--- config.mk ---
export PLATFORM = ihp-sg13g2
export DESIGN_NAME = pingpong_read_ctrl_flat
export DESIGN_NICKNAME = d
export VERILOG_FILES = /design/src/rtl/pingpong_pkg.sv /design/src/rtl/pingpong_read_ctrl_if.sv /design/src/rtl/pingpong_obuf.sv /design/src/rtl/pingpong_read_ctrl.sv /design/src/flat_wrapper.sv
export SDC_FILE = /design/constraint.sdc
export NUM_CORES = 1
export LEC_CHECK = 0
export BUFFER_PORTS_ARGS = -buffer_cell sg13g2_buf_4
export CAP_MARGIN = 20
export CORE_MARGIN = 18
export CORE_UTILIZATION = 57
export CTS_CLUSTER_SIZE = 6
export DETAILED_ROUTE_END_ITERATION = 7
export PLACE_DENSITY = 0.9
export SETUP_SLACK_MARGIN = 0.5
export SLEW_MARGIN = 40
export SYNTH_ARGS = -nofsm -noshare
export SYNTH_HDL_FRONTEND = slang
export SYNTH_SLANG_ARGS = --single-unit
--- constraint.sdc ---
create_clock -name rclk -period 1.6 [get_ports rclk]
set_input_delay 0.16 -clock rclk [delete_from_list [all_inputs] [get_ports rclk]]
set_output_delay 0.16 -clock rclk [all_outputs]
set_load 0.01 [all_outputs]
--- src/rtl/pingpong_pkg.sv ---
// Shared constants for the ping-pong read controller: bank encoding and output buffer sizing.
// Used by pingpong_read_ctrl and pingpong_obuf.
package pingpong_pkg;

  typedef enum logic {
    BANK0 = 1'b0,
    BANK1 = 1'b1
  } bank_e;

  localparam int OBUF_DEPTH = 2;
  localparam int OBUF_CNT_W = $clog2(OBUF_DEPTH + 1);
  localparam int OBUF_PTR_W = $clog2(OBUF_DEPTH);

  function automatic bank_e other_bank(input bank_e b);
    return (b == BANK0) ? BANK1 : BANK0;
  endfunction

endpackage

--- src/rtl/pingpong_read_ctrl_if.sv ---
// Bank FIFO read port plus downstream valid/ready stream of the ping-pong read controller.
// The ctrl modport is the controller's view; the env modport is the FIFOs/consumer side.
interface pingpong_read_ctrl_if #(
  parameter int WIDTH = 8,
  parameter int CNT_W = 16
);

  logic             empty0;
  logic             empty1;
  logic [WIDTH-1:0] data_out0;
  logic [WIDTH-1:0] data_out1;
  logic             renq0;
  logic             renq1;
  logic             out_valid;
  logic             out_ready;
  logic [WIDTH-1:0] out_data;
  logic             out_bank;
  logic [CNT_W-1:0] rd_count;
  logic             err_o;

  modport ctrl (
    input  empty0, empty1, data_out0, data_out1, out_ready,
    output renq0, renq1, out_valid, out_data, out_bank, rd_count, err_o
  );

  modport env (
    output empty0, empty1, data_out0, data_out1, out_ready,
    input  renq0, renq1, out_valid, out_data, out_bank, rd_count, err_o
  );

endinterface

--- src/rtl/pingpong_obuf.sv ---
// Two-entry output FIFO holding {bank, data} words between the bank FIFOs and the consumer.
// The caller guarantees no push when full unless a pop happens in the same cycle.
module pingpong_obuf
  import pingpong_pkg::*;
#(
  parameter int DW = 9
) (
  input  logic                  clk,
  input  logic                  rst_n,
  input  logic                  in_valid,
  input  logic [DW-1:0]         in_data,
  output logic                  out_valid,
  input  logic                  out_ready,
  output logic [DW-1:0]         out_data,
  output logic [OBUF_CNT_W-1:0] count
);

  localparam logic [OBUF_CNT_W-1:0] FULL = OBUF_CNT_W'(OBUF_DEPTH);

  logic [DW-1:0]         mem_q [OBUF_DEPTH];
  logic [DW-1:0]         mem_d [OBUF_DEPTH];
  logic [OBUF_PTR_W-1:0] wr_ptr_q, wr_ptr_d;
  logic [OBUF_PTR_W-1:0] rd_ptr_q, rd_ptr_d;
  logic [OBUF_CNT_W-1:0] count_q, count_d;
  logic                  push;
  logic                  pop;

  always_comb begin
    pop      = (count_q != '0) && out_ready;
    push     = in_valid && ((count_q != FULL) || pop);
    mem_d    = mem_q;
    wr_ptr_d = wr_ptr_q;
    rd_ptr_d = rd_ptr_q;
    count_d  = count_q;
    if (push) begin
      mem_d[wr_ptr_q] = in_data;
      wr_ptr_d        = wr_ptr_q + 1'b1;
    end
    if (pop) begin
      rd_ptr_d = rd_ptr_q + 1'b1;
    end
    // Simultaneous push and pop leaves the occupancy unchanged.
    case ({push, pop})
      2'b10:   count_d = count_q + 1'b1;
      2'b01:   count_d = count_q - 1'b1;
      default: count_d = count_q;
    endcase
  end

  always_ff @(posedge clk or negedge rst_n) begin
    if (!rst_n) begin
      for (int i = 0; i < OBUF_DEPTH; i++) begin
        mem_q[i] <= '0;
      end
      wr_ptr_q <= '0;
      rd_ptr_q <= '0;
      count_q  <= '0;
    end else begin
      mem_q    <= mem_d;
      wr_ptr_q <= wr_ptr_d;
      rd_ptr_q <= rd_ptr_d;
      count_q  <= count_d;
    end
  end

  assign out_valid = (count_q != '0);
  assign out_data  = mem_q[rd_ptr_q];
  assign count     = count_q;

endmodule

--- src/rtl/pingpong_read_ctrl.sv ---
// Read side of a ping-pong FIFO pair: pops banks strictly 0,1,0,1 into a 2-entry output buffer.
// Optional bank-order stall detector enabled by defining PINGPONG_RD_ERR_EN.
module pingpong_read_ctrl
  import pingpong_pkg::*;
#(
  parameter int WIDTH       = 8,
  parameter int CNT_W       = 16,
  parameter int ERR_TIMEOUT = 64
) (
  input logic                 rclk,
  input logic                 reset_n,
  pingpong_read_ctrl_if.ctrl  bus
);

  bank_e                 rfp_q, rfp_d;
  logic                  inflight_q, inflight_d;
  bank_e                 inflight_bank_q, inflight_bank_d;
  logic [CNT_W-1:0]      rd_count_q, rd_count_d;

  logic [OBUF_CNT_W-1:0] ob_count;
  logic                  ob_valid;
  logic [WIDTH:0]        ob_head;
  logic [WIDTH:0]        ob_wdata;

  logic [2:0]            occ;
  logic [2:0]            occ_after_pop;
  logic                  pop;
  logic                  rfp_empty;
  logic                  other_empty;
  logic                  renq;

  always_comb begin
    rfp_empty     = (rfp_q == BANK1) ? bus.empty1 : bus.empty0;
    other_empty   = (rfp_q == BANK1) ? bus.empty0 : bus.empty1;
    pop           = ob_valid && bus.out_ready;
    occ           = 3'(ob_count) + 3'(inflight_q);
    occ_after_pop = occ - 3'(pop);
    // Gated by reset_n so nothing is popped while reset is held.
    renq          = reset_n && !rfp_empty && (occ_after_pop < 3'(OBUF_DEPTH));

    rfp_d           = renq ? other_bank(rfp_q) : rfp_q;
    inflight_d      = renq;
    inflight_bank_d = rfp_q;
    rd_count_d      = pop ? rd_count_q + 1'b1 : rd_count_q;
    ob_wdata        = {inflight_bank_q,
                       (inflight_bank_q == BANK1) ? bus.data_out1 : bus.data_out0};
  end

  always_ff @(posedge rclk or negedge reset_n) begin
    if (!reset_n) begin
      rfp_q           <= BANK0;
      inflight_q      <= 1'b0;
      inflight_bank_q <= BANK0;
      rd_count_q      <= '0;
    end else begin
      rfp_q           <= rfp_d;
      inflight_q      <= inflight_d;
      inflight_bank_q <= inflight_bank_d;
      rd_count_q      <= rd_count_d;
    end
  end

  pingpong_obuf #(
    .DW (WIDTH + 1)
  ) u_obuf (
    .clk       (rclk),
    .rst_n     (reset_n),
    .in_valid  (inflight_q),
    .in_data   (ob_wdata),
    .out_valid (ob_valid),
    .out_ready (bus.out_ready),
    .out_data  (ob_head),
    .count     (ob_count)
  );

  assign bus.renq0     = renq && (rfp_q == BANK0);
  assign bus.renq1     = renq && (rfp_q == BANK1);
  assign bus.out_valid = ob_valid;
  assign bus.out_data  = ob_head[WIDTH-1:0];
  assign bus.out_bank  = ob_head[WIDTH];
  assign bus.rd_count  = rd_count_q;

`ifdef PINGPONG_RD_ERR_EN
  localparam int ERR_CNT_W = $clog2(ERR_TIMEOUT + 1);
  localparam logic [ERR_CNT_W-1:0] ERR_LIMIT = ERR_CNT_W'(ERR_TIMEOUT);

  logic [ERR_CNT_W-1:0] err_cnt_q, err_cnt_d;
  logic                 err_q, err_d;
  logic                 order_stall;

  always_comb begin
    // The writer filled the wrong bank ahead of the one we are waiting on.
    order_stall = rfp_empty && !other_empty;
    err_cnt_d   = '0;
    if (order_stall) begin
      err_cnt_d = (err_cnt_q == ERR_LIMIT) ? err_cnt_q : err_cnt_q + 1'b1;
    end
    err_d = err_q || (order_stall && (err_cnt_d == ERR_LIMIT));
  end

  always_ff @(posedge rclk or negedge reset_n) begin
    if (!reset_n) begin
      err_cnt_q <= '0;
      err_q     <= 1'b0;
    end else begin
      err_cnt_q <= err_cnt_d;
      err_q     <= err_d;
    end
  end

  assign bus.err_o = err_q;
`else
  assign bus.err_o = 1'b0;
`endif

endmodule

--- src/flat_wrapper.sv ---
// flat-port wrapper written by rule: the top's interface ports become plain ports
module pingpong_read_ctrl_flat import pingpong_pkg::*;
#(
  parameter int WIDTH       = 8,
  parameter int CNT_W       = 16,
  parameter int ERR_TIMEOUT = 64
)
  (rclk, reset_n, bus_empty0, bus_empty1, bus_data_out0, bus_data_out1, bus_out_ready, bus_renq0, bus_renq1, bus_out_valid, bus_out_data, bus_out_bank, bus_rd_count, bus_err_o);
  pingpong_read_ctrl_if #(.WIDTH(WIDTH), .CNT_W(CNT_W)) bus_i ();
  input logic rclk;
  input logic reset_n;
  input wire logic [$bits(bus_i.empty0)-1:0] bus_empty0;
  input wire logic [$bits(bus_i.empty1)-1:0] bus_empty1;
  input wire logic [$bits(bus_i.data_out0)-1:0] bus_data_out0;
  input wire logic [$bits(bus_i.data_out1)-1:0] bus_data_out1;
  input wire logic [$bits(bus_i.out_ready)-1:0] bus_out_ready;
  output wire logic [$bits(bus_i.renq0)-1:0] bus_renq0;
  output wire logic [$bits(bus_i.renq1)-1:0] bus_renq1;
  output wire logic [$bits(bus_i.out_valid)-1:0] bus_out_valid;
  output wire logic [$bits(bus_i.out_data)-1:0] bus_out_data;
  output wire logic [$bits(bus_i.out_bank)-1:0] bus_out_bank;
  output wire logic [$bits(bus_i.rd_count)-1:0] bus_rd_count;
  output wire logic [$bits(bus_i.err_o)-1:0] bus_err_o;
  assign bus_i.empty0 = bus_empty0;
  assign bus_i.empty1 = bus_empty1;
  assign bus_i.data_out0 = bus_data_out0;
  assign bus_i.data_out1 = bus_data_out1;
  assign bus_i.out_ready = bus_out_ready;
  assign bus_renq0 = bus_i.renq0;
  assign bus_renq1 = bus_i.renq1;
  assign bus_out_valid = bus_i.out_valid;
  assign bus_out_data = bus_i.out_data;
  assign bus_out_bank = bus_i.out_bank;
  assign bus_rd_count = bus_i.rd_count;
  assign bus_err_o = bus_i.err_o;
  pingpong_read_ctrl #(.WIDTH(WIDTH), .CNT_W(CNT_W), .ERR_TIMEOUT(ERR_TIMEOUT)) u_core (.rclk(rclk), .reset_n(reset_n), .bus(bus_i));
endmodule
==> results of run 1 <==
## final timing paths
| path | from | endpoint | slack, ns | cells after the start |
|---|---|---|---|---|
| setup reg to reg | u_core.u_obuf.count[0] | u_core.bus.rd_count[9] | 0.55 | 6 |
| max in group asynchronous | reset_n | u_core.u_obuf.mem_q[16] | 0.93 | 3 |
| hold reg to reg | u_core.bus.rd_count[15] | u_core.bus.rd_count[15] | 0.29 | 1 |
| min in group rclk | bus_data_out1[6] | u_core.u_obuf.mem_q[15] | 0.25 | 3 |
| hold / removal | reset_n | u_core.bus.rd_count[5] | 0.14 | 1 |
| setup / recovery | u_core.inflight_q | bus_renq0 | 0.47 | 6 |
## routing by layer
metal   track usage  wire (µm)  part of all wire  up-vias
Metal1            -          -                 -      698
Metal2        0.174       3380              0.57      588
Metal3       0.0972       2510              0.42        9
Metal4            0         34            0.0057        0
Metal5            0          0                 0        -
## per-stage QoR
stage	std cells	worst slack (ns)	hold WS [ns]	util	cell area, µm²
CTS	223	0.462	0.144	0.749	4350
floorplan	149	0.511	0.239	-	3390
detailed placement	203	0.427	0.264	0.711	4130
global placement	203	0.468	0.250	0.711	4130
finish	232	0.474	0.143	0.765	4440
global route	232	0.376	0.126	0.765	4440
## critical path, delay by kind of cell (launching register included)
| family | cells | cell delay, ns |
|---|---|---|
| buffers and inverters | 2 | 0.19 |
| AO/OA/AOI/OAI | 2 | 0.17 |
| AND/OR/NAND/NOR | 2 | 0.17 |
| flip-flops | 1 | 0.21 |
## flip-flops by register name (all words and copies together) (netlist names)
signal / cells
u_core.u_obuf.wr_ptr_q: 1
u_core.u_obuf.rd_ptr_q: 1
u_core.inflight_bank_q: 1
u_core.u_obuf.mem_q: 18
u_core.inflight_q: 1
u_core.inflight_bank_d: 1
u_core.bus.rd_count: 16
u_core.u_obuf.count: 2
## synthesized netlist by cell type
cell type,n
a21oi_1,2
and2_1,1
and3_1,1
and4_1,1
buf_1,5
buf_4,1
dfrbpq_1,41
inv_1,5
mux2_1,36
nand2_1,8
nand2b_1,3
nand3_1,6
nand4_1,2
nor2_1,8
nor2b_1,1
nor3_1,2
nor4_2,1
o21ai_1,4
or2_2,1
tielo,1
xnor2_1,15
xor2_1,4
## where the power goes
group / switching (mW) / internal (mW)
Sequential: 0.182 / 1.90
Combinational: 0.379 / 0.692
Clock: 0.230 / 0.220
## logic make-up after synthesis
| kind of cell | synth area share |
|---|---|
| simple gates | 0.0930 |
| xor+xnor | 0.0813 |
| other cells | 0.00214 |
| compound gates | 0.0160 |
| buf+inv | 0.0230 |
| flops | 0.592 |
| mux | 0.193 |
## what timing repair did
item                       in CTS  in global routing
resized for setup               8                 10
cloned                          0                  0
setup buffers                   4                  9
setup endpoints to repair      17                 23
pin swaps                       3                  5
## final cells by class
cell class,instances,area [µm²],share of cell area
flip-flops and latches,41,2020,0.456
multi-input cells,96,1320,0.298
repair buffers,73,893,0.201
clock buffers,9,131,0.0294
clock inverters,7,38.1,0.00857
inverters,5,27.2,0.00612
tie cells,1,7.26,0.00163
==> results.ini, run 1 <==
[global_route]
antenna_found_initial=0
track_usage=0.0653
grt_pass1_wl_um=8960
grt_max_degree=9
grt_overflow_total=0
first_global_vias=1375

[clock_tree]
clock_latency_ns=0.22
cts-buffers-inserted=9
ctsHtreeMaxLevel=3
cts.sinks=41
clk_pin_slew_ns=0.05
hold_buffers=0
cts_tree=built
cts_root_buffer=buf_4
clock_path_buffers=2

[floorplan]
start_util=0.584
die-width_um=113
ioPinCount=50
dieHeight_um=113
core_um2=5810
placementRows=20
fp.dieArea_um2=12800
taps=0

[setup_path]
worstPathMaxFanout=5
crit_path_cell_trace=nand2b_1 > a21oi_2 > o21ai_1 > buf_2 > nor2_2 > buf_4
cp-start-kind=register
cp_slowest_cell=dfrbpq_2
arrival_ns=0.97
critPathKind=register to output pin
cp.required_ns=1.44
end_kind=output pin
critPathMaxStageDelay_ns=0.21

[synthesis]
ys_types=22
synthCells=149
synth_nets=170
yosys-top-cells-area=dfrbpq_1 (59%), mux2_1 (19%), xnor2_1 (6.4%)
syn-cell-area_um2=3390
yosysTopAreaCell=dfrbpq_1
yosysSeqAreaShare=0.592
synth.avg_cell_area_um2=22.8
ys_ff_latch=41
yosys.area.top_type_share=0.592
yosys_warnings=1

[timing]
max_slew.worst_pin.slew_ns=0.228
drv_fanout=0
max_slew_margin=0.909
fmax_mhz=888
period_needed_ns=1.13
fin_tns_setup_ns=0
rsz0062_at_grt=yes
finalHoldViolCount=0
setup_viol=0
skew_ns=0.00471
slew_viol_final=0
period_share=0.704

[power_and_ir_drop]
p_per_area_nw_per_um2=810
ir_drop_v=0.00483
total_power_mw=3.60
leakagePower_nw=122

[routing]
first_pass_iters=4
vias=1295
final_antenna_net_count=0
viasPerCell=5.58
remaining_drc_errors=0
dr.first_iter.drc_count=119
wl_per_cell_um=25.5
routed_wirelength_um=5920

[final_layout]
fillCellCount=236
drive_gt1_frac=0.341
syn2layout_area_growth_pct=31.0
final_nets=248
final_cell_mix=buf_4 (58), mux2_1 (36), dfrbpq_1 (32), buf_1 (20), xnor2_1 (15)
num_antenna_cells=0
final_common_cell=buf_4

[run]
cap_violations=0

[run_status]
status=complete, no violations

[min_path]
holdCritPathClass=input port to async pin

[placed_design]
place_congestion=0.506
hpwl_um=4510
portBuffers=48

Power figures use the tool's default switching activity.
==> inputs of run 2 (changes only) <==
--- a/config.mk
+++ b/config.mk
@@ -8,10 +8,10 @@
 export BUFFER_PORTS_ARGS = -buffer_cell sg13g2_buf_4
 export CAP_MARGIN = 20
 export CORE_MARGIN = 18
-export CORE_UTILIZATION = 57
+export CORE_UTILIZATION = 53
 export CTS_CLUSTER_SIZE = 6
 export DETAILED_ROUTE_END_ITERATION = 7
-export PLACE_DENSITY = 0.9
+export PLACE_DENSITY = 0.85
 export SETUP_SLACK_MARGIN = 0.5
 export SLEW_MARGIN = 40
 export SYNTH_ARGS = -nofsm -noshare
==> constraint.sdc (replaced) <==
create_clock -name rclk -period 1.18 [get_ports rclk]
set_input_delay 0.118 -clock rclk [delete_from_list [all_inputs] [get_ports rclk]]
set_output_delay 0.118 -clock rclk [all_outputs]
set_load 0.01 [all_outputs]
==> results.ini, run 2 (same netlist as run 1, synthesis figures left out) <==
[placed_design]
place_congestion=0.527  ; +4.1%
placed_cells=205  ; +0.99%
preCtsSetupSlack_ns=0.0912  ; -0.336 ns
hpwl_um=4470  ; -0.82%
portBuffers=48  ; unchanged

[final_layout]
final_nets=291  ; +17%
utilization=0.840  ; +0.0744
fin_cells=275  ; +19%
largest_reg_flops=18  ; unchanged
final_cell_mix=buf_4 (55), buf_1 (44), mux2_1 (36), dfrbpq_1 (21), dfrbpq_2 (20)
num_antenna_cells=0  ; unchanged
regMostFlops=u_core.u_obuf.mem_q
final_common_cell=buf_4
syn2layout_area_growth_pct=49.1
fillCellCount=194  ; -18%
drive_gt1_frac=0.436  ; +0.0958

[floorplan]
ioPinCount=50  ; unchanged
start_util=0.563  ; -0.0211
die-width_um=116  ; +2.5%
fp.dieArea_um2=13500  ; +5.1%
dieHeight_um=116  ; +2.5%
placementRows=20  ; unchanged
core_um2=6020  ; +3.8%
taps=0  ; unchanged

[routing]
remaining_drc_errors=0  ; unchanged
first_pass_iters=4  ; unchanged
final_antenna_net_count=0  ; unchanged
vias=1620  ; +25%
wl_per_cell_um=28.3  ; +11%
routed_wirelength_um=7790  ; +32%
dr.first_iter.drc_count=97  ; -18%
viasPerCell=5.89  ; +5.5%

[clock_tree]
cts-buffers-inserted=9  ; unchanged
clock_path_buffers=2  ; unchanged
cts_root_buffer=buf_4
cts.sinks=41  ; unchanged
clk_pin_slew_ns=0.04  ; about the same
clock_latency_ns=0.23  ; about the same
ctsHtreeMaxLevel=3  ; unchanged
cts_tree=built

[timing]
skew_ns=0.00657  ; +0.00186 ns
fmax_mhz=875
slew_viol_final=0  ; unchanged
max_slew.worst_pin.slew_ns=0.249  ; +0.0211 ns
period_needed_ns=1.14
rsz0062_at_grt=yes
period_share=0.969
setup_viol=0  ; unchanged
setup_slack_ns=0.0366  ; -0.437 ns
max_slew_margin=0.901  ; -0.00840
fin_tns_setup_ns=0  ; unchanged
whs_ns=0.0945  ; -0.0483 ns
drv_fanout=0  ; unchanged
finalHoldViolCount=0  ; unchanged

[power_and_ir_drop]
ir_drop_v=0.0192  ; +300%
leakagePower_nw=113  ; -7.3%
p_per_area_nw_per_um2=1070  ; +32%

[setup_path]
rrSetupSlack_ns=0.04  ; -0.51 ns
rr_startpoint=u_core.inflight_q
cp-start-kind=register
critPathKind=register to register
arrival_ns=1.24  ; +0.27 ns
rr_worst_depth=11  ; +5
end_kind=register
reg2reg_to=u_core.u_obuf.count[0]
cp.required_ns=1.28  ; -0.16 ns
worstPathMaxFanout=5  ; unchanged

[global_route]
grt_max_degree=9  ; unchanged
grt_overflow_total=0  ; unchanged
grt_pass1_wl_um=10300  ; +15%
track_usage=0.0679  ; +0.00262
first_global_vias=1572  ; +14%
antenna_found_initial=0  ; unchanged

[run]
cap_violations=0  ; unchanged

[run_status]
status=complete, no violations

[min_path]
holdCritPathClass=input port to async pin

-- run 2: changes by cell type in the layout (fill, tap and decap cells not counted), sizes merged --
cell  previous run  this run
buf             82       125
-- run 2: metal layers --
layer,track usage,part of all wire,routed length [µm]
Metal4,0,0.066,517
Metal2,0.184,0.55,4320
Metal5,0,0.00026,2
Metal3,0.0992,0.38,2950
-- run 2: worst max-delay path by stage --
stage	cells past startpoint	startpoint	end	slack, ns
6_report	11	u_core.inflight_q	u_core.u_obuf.count[0]	0.04
2_1_floorplan	4	u_core.bus.rd_count[2]	u_core.bus.rd_count[10]	0.17
3_3_place_gp	5	u_core.bus.rd_count[2]	u_core.bus.rd_count[8]	0.15
4_1_cts	5	u_core.inflight_q	bus_renq1	0.12
5_1_grt	11	u_core.inflight_q	u_core.u_obuf.count[0]	-0.04
3_5_place_dp	4	u_core.bus.rd_count[2]	u_core.bus.rd_count[15]	0.09
-- run 2: per-stage QoR --
stage                     area [µm²]  power, mW
after floorplan                 3430       3.61
after global placement          4170       4.20
after detailed placement        4170       4.25
after CTS                       4720       5.13
after global routing            5060       5.68
final                           5060       5.42
-- run 2: what timing repair did --
item | in CTS | in global routing
pin swaps | 13 | 14
gates resized for setup | 32 | 33
hold buffers | 0 | 0
setup buffers | 33 | 21
setup endpoints to repair | 63 | 66
-- run 2: final cells by class --
class / instances / area (µm²) / share of cell area
inverters: 5 / 27.2 / 0.00538
repair buffers: 116 / 1440 / 0.285
clock buffers: 9 / 131 / 0.0258
clock inverters: 7 / 38.1 / 0.00753
multi-input cells: 96 / 1370 / 0.271
flip-flops and latches: 41 / 2040 / 0.404
tie cells: 1 / 7.26 / 0.00143
-- run 2: power by group --
part,internal (mW),total (mW),switching (mW)
sequential,2.58,2.83,0.253
clock,0.298,0.623,0.325
combinational,1.27,1.97,0.698
total,4.15,5.42,1.28
-- run 2: worst max-delay path, stage by stage, from the launching register on --
cell	delay (ns)
dfrbpq_2	0.21
nand2b_2	0.13
buf_1	0.09
buf_1	0.07
buf_1	0.06
buf_1	0.06
buf_1	0.07
buf_1	0.07
buf_2	0.08
nor2_2	0.04
a21oi_1	0.04
o21ai_1	0.09
